### config.mk
export PLATFORM = asap7
export DESIGN_NAME = instruction_loader
export DESIGN_NICKNAME = d
export VERILOG_FILES = /design/src/rtl/instruction_loader_pkg.sv /design/src/rtl/instruction_loader_packer.sv /design/src/rtl/instruction_loader.sv
export SDC_FILE = /design/constraint.sdc
export NUM_CORES = 1
export LEC_CHECK = 0
export ABC_AREA = 1
export BUFFER_PORTS_ARGS = -buffer_cell BUFx2_ASAP7_75t_R
export CORE_MARGIN = 1
export CORE_UTILIZATION = 45
export CORNER = BC
export DETAILED_ROUTE_END_ITERATION = 16
export PLACE_DENSITY = 0.79
export SETUP_SLACK_MARGIN = 15.0
export SYNTH_ARGS = -nofsm -noshare
export SYNTH_HDL_FRONTEND = slang
export SYNTH_SLANG_ARGS = --single-unit
export TNS_END_PERCENT = 5
### constraint.sdc
# times in ps, capacitances in fF
create_clock -name clock -period 169 [get_ports clock]
set_input_delay 0 -clock clock [delete_from_list [all_inputs] [get_ports clock]]
set_output_delay 0 -clock clock [all_outputs]
set_load 1 [all_outputs]
### src/rtl/instruction_loader_pkg.sv
// Shared definitions for the instruction loader: word type, memory sizing
// and the loader FSM state encoding.
package instruction_loader_pkg;

  localparam int IM_WORDS    = 1024;
  localparam int IM_SIZE_BIT = $clog2(IM_WORDS) + 2;

  typedef logic [31:0] int_t;

  typedef enum logic [1:0] {
    LOADER_IDLE,
    LOADER_RECEIVE,
    LOADER_WRITE,
    LOADER_DONE
  } loader_state_t;

endpackage

### src/rtl/instruction_loader_packer.sv
// Collects four little-endian bytes into a 32-bit word; wordReady_o flags the
// cycle in which the fourth byte is accepted, with the completed word on word_o.
module byte_to_word_packer
  import instruction_loader_pkg::*;
(
  input  logic       clock,
  input  logic       reset,
  input  logic       clear_i,
  input  logic       byteAccept_i,
  input  logic [7:0] byteData_i,
  output logic       wordReady_o,
  output int_t       word_o
);

  logic [1:0] byteIndex_q, byteIndex_d;
  int_t       shift_q, shift_d;

  // Bytes enter at the top and shift down, so byte 0 ends up in bits [7:0].
  always_comb begin
    byteIndex_d = byteIndex_q;
    shift_d     = shift_q;
    if (clear_i) begin
      byteIndex_d = '0;
      shift_d     = '0;
    end else if (byteAccept_i) begin
      byteIndex_d = byteIndex_q + 2'd1;
      shift_d     = {byteData_i, shift_q[31:8]};
    end
  end

  always_ff @(posedge clock) begin
    if (reset) begin
      byteIndex_q <= '0;
      shift_q     <= '0;
    end else begin
      byteIndex_q <= byteIndex_d;
      shift_q     <= shift_d;
    end
  end

  assign wordReady_o = byteAccept_i && (byteIndex_q == 2'd3);
  assign word_o      = {byteData_i, shift_q[31:8]};

endmodule

### src/rtl/instruction_loader.sv
// Writer side of instruction memory: turns a byte stream into sequential word
// writes starting at address 0 and holds the CPU until the image is loaded.
module instruction_loader #(
  parameter int IM_WORDS  = instruction_loader_pkg::IM_WORDS,
  parameter int ADDR_BITS = $clog2(IM_WORDS)
) (
  input  logic                        clock,
  input  logic                        reset,
  input  logic                        start,
  input  logic [ADDR_BITS:0]          wordCount,
  input  logic                        byteValid,
  input  logic [7:0]                  byteData,
  output logic                        byteReady,
  output logic                        writeEnable,
  output logic [ADDR_BITS-1:0]        writeAddress,
  output instruction_loader_pkg::int_t writeData,
  output logic                        cpuHold,
  output logic                        busy,
  output logic                        done,
  output logic                        error
);

  import instruction_loader_pkg::*;

  localparam logic [ADDR_BITS:0] MAX_COUNT = (ADDR_BITS + 1)'(IM_WORDS);
  localparam logic [ADDR_BITS:0] ONE       = {{ADDR_BITS{1'b0}}, 1'b1};

  loader_state_t        state_q;
  logic [ADDR_BITS:0]   wordIdx_q;
  logic [ADDR_BITS:0]   count_q;
  logic                 writeEnable_q, cpuHold_q, busy_q, done_q, error_q;
  logic [ADDR_BITS-1:0] writeAddress_q;
  int_t                 writeData_q;

  logic countLegal, startAccept, byteAccept, wordReady;
  int_t packedWord;

  assign countLegal  = (wordCount != '0) && (wordCount <= MAX_COUNT);
  assign startAccept = (state_q == LOADER_IDLE) && start && countLegal;
  assign byteReady   = (state_q == LOADER_RECEIVE);
  assign byteAccept  = byteValid && byteReady;

  byte_to_word_packer u_packer (
    .clock        (clock),
    .reset        (reset),
    .clear_i      (startAccept),
    .byteAccept_i (byteAccept),
    .byteData_i   (byteData),
    .wordReady_o  (wordReady),
    .word_o       (packedWord)
  );

  // The word index is one bit wider than the address so a full-memory load
  // ends in DONE rather than wrapping back to address 0.
  always_ff @(posedge clock) begin
    if (reset) begin
      state_q        <= LOADER_IDLE;
      wordIdx_q      <= '0;
      count_q        <= '0;
      writeEnable_q  <= 1'b0;
      writeAddress_q <= '0;
      writeData_q    <= '0;
      cpuHold_q      <= 1'b0;
      busy_q         <= 1'b0;
      done_q         <= 1'b0;
      error_q        <= 1'b0;
    end else begin
      writeEnable_q <= 1'b0;
      done_q        <= 1'b0;
      case (state_q)
        LOADER_IDLE: begin
          if (start) begin
            if (countLegal) begin
              state_q   <= LOADER_RECEIVE;
              wordIdx_q <= '0;
              count_q   <= wordCount;
              busy_q    <= 1'b1;
              cpuHold_q <= 1'b1;
              error_q   <= 1'b0;
            end else begin
              error_q <= 1'b1;
            end
          end
        end
        LOADER_RECEIVE: begin
          if (wordReady) begin
            state_q        <= LOADER_WRITE;
            writeEnable_q  <= 1'b1;
            writeAddress_q <= wordIdx_q[ADDR_BITS-1:0];
            writeData_q    <= packedWord;
          end
        end
        LOADER_WRITE: begin
          wordIdx_q <= wordIdx_q + ONE;
          if (wordIdx_q == count_q - ONE) begin
            state_q <= LOADER_DONE;
            done_q  <= 1'b1;
          end else begin
            state_q <= LOADER_RECEIVE;
          end
        end
        LOADER_DONE: begin
          state_q   <= LOADER_IDLE;
          busy_q    <= 1'b0;
          cpuHold_q <= 1'b0;
        end
        default: state_q <= LOADER_IDLE;
      endcase
    end
  end

  assign writeEnable  = writeEnable_q;
  assign writeAddress = writeAddress_q;
  assign writeData    = writeData_q;
  assign cpuHold      = cpuHold_q;
  assign busy         = busy_q;
  assign done         = done_q;
  assign error        = error_q;

endmodule
==> results.py, run 1 <==
metrics = {
    "yosys": {
        "ys_ff_latch": 96,
        "synthCells": 525,
        "syn_area_um2": 67.2,
        "avgSynthCellArea_um2": 0.128,
        "synth.net_count": 548,
        "yosys.cell_types.count": 24,
        "synth.yosys.seq_area_share_pct": 41.6,
        "yosys_warnings": 1,
    },
    "status": {
        "outcome": "complete, but fails checks",
        "violations": "setup timing",
    },
    "finish": {
        "final_common_cell": "BUFx2",
        "instances_no_fill": 801,
        "nets": 731,
        "syn2layout_area_growth_pct": 31.6,
        "antenna_cells": 0,
        "regArea_um2": 28.0,
        "utilization_pct": 61.3,
        "fill_cells": 657,
        "drive_gt1_share_pct": 47.3,
        "mostFrequentLayoutCells": "BUFx2 (152), DFFHQNx1 (96), INVx1 (72)",
        "multi_input_area_um2": 34.8,
        "final_area_um2": 88.5,
    },
    "clock_network": {
        "clockBufferDepth": 2,
        "root_buffer": "BUFx4",
        "h-tree-depth": 3,
        "cts_tree": "done",
        "clk_pin_slew_worst_paths_ps": 22,
        "clk_latency_ps": 50,
        "cts-buffers-inserted": 9,
        "clock-sinks": 96,
    },
    "floorplan": {
        "start_util_pct": 46.6,
        "ioPinCount": 71,
        "fp.dieArea_um2": 202,
        "num_rows": 44,
        "core_um2": 144,
        "die_w_um": 14.2,
        "die_height_um": 14.2,
    },
    "global_routing": {
        "grt_max_degree": 46,
        "track_usage_pct": 8.44,
        "grt_first_pass_wirelength_um": 2200,
        "grt_pass1_vias": 4900,
        "grt-ovfl-total": 0,
    },
    "routing": {
        "wl_m4_um": 89,
        "drt_first_pass_iters": 3,
        "wl_m2_um": 491,
        "wl_per_cell_um": 1.68,
        "vias": 4989,
        "route.m3.wl_um": 717,
        "ant_nets": 0,
        "top_layer": "M5",
        "drt_iter0_markers": 50,
        "drc": 0,
        "routed_via_density": 6.23,
        "routed_wl_um": 1350,
    },
    "worst_setup_path": {
        "crit_required_ps": 206,
        "path_class": "flip-flop to flip-flop",
        "cp_max_fo": 7,
        "crit_path_cell_trace": "NAND2x2 -> NOR2x2 -> AOI21x1 -> NOR2x1 -> XOR2x2 -> AND2x4 -> NAND3x1 -> NOR3x1",
        "start_kind": "flip-flop",
        "slowest_delay_ps": 46,
        "endpoint_kind": "flip-flop",
        "reg2reg_depth": 8,
        "cp.arrival_ps": 219,
        "slowest_stage": "DFFHQNx1",
    },
    "placement": {
        "dp_cells": 701,
        "pre_cts_slack_ps": -15.7,
        "gp_congestion": 0.546,
        "hpwl_um": 914,
        "place_area_um2": 77.4,
        "io_buffers": 70,
    },
    "flow_run": {
        "cap_violations": 0,
    },
    "power": {
        "p_leak_uw": 0.0598,
        "powerDensity_nw_per_um2": 22600,
        "ir_drop_mv": 6.43,
    },
    "timing": {
        "setup_ws_ps": -13.1,
        "rsz0062_at_grt": "yes",
        "drv_slew": 0,
        "period_needed_ps": 182,
        "post-route-period-util_pct": 108,
        "setup-violations-final": 30,
        "skew_ps": 3.57,
        "fin_hold_ws_ps": 5.50,
        "worst_slew_pin_slew_ps": 112,
        "fmax_mhz": 5490,
        "timing_hold_violations_final": 0,
        "slew_headroom_pct": 65.1,
    },
    "worst_hold_path": {
        "hold_class": "primary input to flip-flop",
        "holdPathStages": 6,
    },
}
-- power by group --
part	switching, uW	internal [uW]	total [uW]	leakage, uW
logic	176	177	353	0.0413
registers	13.4	868	882	0.0158
clock network	313	451	765	0.00266
total	503	1500	2000	0.0598
-- worst max-delay path, delay by kind of cell (launching register included) --
kind / cells / cell delay, ps
xor+xnor: 1 / 28
flops: 1 / 46
simple gates: 6 / 81
compound gates: 1 / 13
-- metal layers --
metal	track usage, %	vias up
M7	0	-
M6	0	0
M5	2.51	0
M4	2.67	63
M3	18.3	219
M2	17.3	2656
M1	-	2051
-- path summary, 6_finish.rpt --
check	startpoint	endpoint	slack, ps
max	count_q[0]$_SDFFE_PP0P_	done$_SDFF_PP0_	-13
min	reset	wordIdx_q[10]$_SDFFE_PP0P_	6
max reg2reg	count_q[0]$_SDFFE_PP0P_	done$_SDFF_PP0_	-13
min reg2reg	writeData[23]$_SDFFE_PP0P_	writeData[23]$_SDFFE_PP0P_	36
-- cell usage after synthesis, drive strengths merged --
cell type	instances	area share (%)
DFFHQN	96	42
INV	76	5.0
OA21	65	9.9
NOR2	59	7.8
AOI21	52	9.0
AO21	48	6.2
BUF	32	3.8
NAND2	28	3.9
OAI21	15	2.6
AND3	14	1.8
XOR2	12	2.9
NAND3	7	1.7
NOR3	6	1.4
AND2	4	0.52
OR2	4	0.52
OR4	3	0.46
XNOR2	3	0.72
AND4	1	0.15
-- cells by family (layout without fill, tap and decap cells) --
kind of cell              count (synthesis)  after routing  synth area share [%]
DFF                                      96             96                  41.6
xor gates and xnor gates                 15             15                  3.58
buffers and inverters                   108            296                  8.78
and+or+nand+nor                         126            126                  18.3
AOI/OAI and AO/OA                       180            180                  27.7
-- sequential cells by signal, summed over array words and instances, names as in the netlist --
signal,cells
busy,1
count_q,11
done,1
error,1
state_q,2
u_packer.byteIndex_q,2
u_packer.shift_q,24
wordIdx_q,11
writeAddress,10
writeData,32
writeEnable,1
-- through the flow --
step | power, uW | setup TNS [ps]
final | 2000 | -115
after global routing | 2040 | -306
after CTS | 1990 | -42.1
after detailed placement | 1210 | -145
after global placement | 1210 | -113
after floorplan | 1150 | -836
-- area by class of cell --
class                           count  area share (%)
Tap cell                           88            2.90
Clock inverter                      2           0.214
Timing Repair Buffer              204            19.0
Sequential cell                    96            31.6
Clock buffer                       14            3.05
Multi-Input combinational cell    321            39.3
Inverter                           76            3.89
-- repair_timing --
item                                   in CTS  in global routing
gates resized for setup                    32                  6
pin swaps                                  58                 22
setup buffers                               1                  1
hold buffers                               79                  3
setup endpoints to repair                  84                 94
endpoints found under the hold margin      37                  3
No activity file was read; power rests on OpenSTA's default activity.
==> run 2, diff against run 1 <==
--- a/config.mk
+++ b/config.mk
@@ -12,7 +12,7 @@
 export CORNER = BC
 export DETAILED_ROUTE_END_ITERATION = 16
 export PLACE_DENSITY = 0.79
-export SETUP_SLACK_MARGIN = 15.0
+export SETUP_SLACK_MARGIN = 5.0
 export SYNTH_ARGS = -nofsm -noshare
 export SYNTH_HDL_FRONTEND = slang
 export SYNTH_SLANG_ARGS = --single-unit
==> run 2 against run 1 <==
Against the previous run: the flow still finishes with violations (setup timing); critical path depth rose by 1; flip-flop and latch count did not move; non-clock buffer count rose by 4; die area did not move; total power fell by 6.2%; first-iteration DRC count fell by 18%; design area fell by 1.2%; combinational power rose by 2%; utilization fell by 0.74 points; clock power fell by 17%; maximum frequency fell by 2.0%; largest power group unchanged; wire length rose by 3.2%.
==> results.py, run 2 (synthesis gave the netlist of run 1 again) <==
metrics = {
    "finish": {
        "final_area_um2": 87.4,
        "mostFrequentLayoutCells": "BUFx2 (151), DFFHQNx1 (96), INVx1 (72)",
        "largest_reg_flops": 32,
        "utilization_pct": 60.6,
        "syn2layout_area_growth_pct": 30.0,
        "fill_cells": 656,
        "nets": 736,
        "antenna_cells": 0,
        "instances_no_fill": 806,
        "drive_gt1_share_pct": 45.7,
        "final_common_cell": "BUFx2",
    },
    "worst_setup_path": {
        "cp.arrival_ps": 223,
        "endpoint_kind": "flip-flop",
        "reg2reg_depth": 9,
        "path_class": "flip-flop to flip-flop",
        "start_kind": "flip-flop",
        "slowest_delay_ps": 46,
        "cp_max_fo": 7,
        "crit_required_ps": 206,
        "slowest_stage": "DFFHQNx1",
        "crit_path_cell_trace": "NAND2x2 -> NOR2x2 -> INVx2 -> NAND2x2 -> XOR2x2 -> NAND2x1 -> NOR3x1 -> NAND3x2 -> NOR3x1",
    },
    "placement": {
        "gp_congestion": 0.557,
        "place_area_um2": 77.4,
        "io_buffers": 70,
        "dp_cells": 701,
        "hpwl_um": 945,
    },
    "timing": {
        "timing_hold_violations_final": 0,
        "fmax_mhz": 5380,
        "post-route-period-util_pct": 110,
        "fin_hold_ws_ps": 3.88,
        "skew_ps": 3.56,
        "setup-violations-final": 5,
        "slew_headroom_pct": 67.1,
        "drv_slew": 0,
        "rsz0062_at_grt": "yes",
        "worst_slew_pin_slew_ps": 105,
        "period_needed_ps": 186,
        "setup_ws_ps": -16.8,
    },
    "routing": {
        "routed_wl_um": 1390,
        "wl_per_cell_um": 1.72,
        "drt_first_pass_iters": 4,
        "vias": 5007,
        "drc": 0,
        "routed_via_density": 6.21,
        "drt_iter0_markers": 41,
        "ant_nets": 0,
    },
    "floorplan": {
        "core_um2": 144,
        "die_w_um": 14.2,
        "die_height_um": 14.2,
        "start_util_pct": 46.6,
        "fp.dieArea_um2": 202,
        "num_rows": 44,
        "ioPinCount": 71,
    },
    "clock_network": {
        "h-tree-depth": 3,
        "root_buffer": "BUFx4",
        "cts-buffers-inserted": 9,
        "cts_tree": "done",
        "clockBufferDepth": 2,
        "clk_latency_ps": 51,
        "clk_pin_slew_worst_paths_ps": 23,
        "clock-sinks": 96,
    },
    "power": {
        "p_leak_uw": 0.0585,
        "ir_drop_mv": 6.45,
        "powerDensity_nw_per_um2": 21500,
    },
    "status": {
        "violations": "setup timing",
        "outcome": "complete, but fails checks",
    },
    "global_routing": {
        "grt_first_pass_wirelength_um": 2220,
        "grt_pass1_vias": 4901,
        "track_usage_pct": 8.70,
        "grt-ovfl-total": 0,
        "grt_max_degree": 46,
    },
    "worst_hold_path": {
        "hold_class": "primary input to flip-flop",
        "holdPathStages": 5,
    },
    "flow_run": {
        "cap_violations": 0,
    },
}
run 2: routing by layer:
metal	track usage, %	up-vias	routed length, um
M7	0	-	0
M3	18.7	233	732
M6	0	0	0
M1	-	2062	-
M4	2.41	65	97
M5	3.49	0	69
M2	17.5	2647	489
run 2: cell type report:
cell class	instances	area [um2]	area share, %
Multi-Input combinational cell	322	34.2	39.1
Tap cell	88	2.57	2.94
Timing Repair Buffer	208	16.8	19.2
Sequential cell	96	28.0	32.0
Clock buffer	11	1.79	2.05
Clock inverter	5	0.700	0.801
Inverter	76	3.38	3.87
run 2: final timing paths:
kind                                                 start                    endpoint  slack [ps]
worst max-delay path               count_q[0]$_SDFFE_PP0P_             done$_SDFF_PP0_         -17
worst min-delay path                           byteData[1]  writeData[25]$_SDFFE_PP0P_           4
worst max register to register     count_q[0]$_SDFFE_PP0P_             done$_SDFF_PP0_         -17
worst min register to register  writeData[18]$_SDFFE_PP0P_  writeData[18]$_SDFFE_PP0P_          36
run 2: repair_timing:
| action | CTS | global route |
|---|---|---|
| pin swaps | 12 | 13 |
| gates resized for setup | 4 | 12 |
| hold buffers | 79 | 2 |
| gates cloned | 0 | 1 |
| setup buffers | 3 | 4 |
| setup endpoints to repair | 67 | 86 |
| endpoints found under the hold margin | 37 | 2 |
run 2: metrics by stage:
| stage | total power [uW] | TNS, ps | setup WS [ps] |
|---|---|---|---|
| after floorplan | 1150 | -836 | -23.2 |
| final | 1880 | -41.5 | -16.8 |
| after global placement | 1210 | -292 | -13.6 |
| after CTS | 1870 | -169 | -17.6 |
| after detailed placement | 1210 | -287 | -15.8 |
| after global routing | 1920 | -72.5 | -23.4 |
run 2: power by group:
group / internal, uW / total, uW / switching, uW
Combinational: 180 / 359 / 179
Clock: 309 / 637 / 328
Sequential: 868 / 881 / 12.8
Total: 1360 / 1880 / 520
run 2: worst max-delay path, delay by kind of cell, from the launching register on:
kind / cells / cell delay, ps
xor gates and xnor gates: 1 / 25
buffers and inverters: 1 / 11
DFF: 1 / 46
and+or+nand+nor: 7 / 88
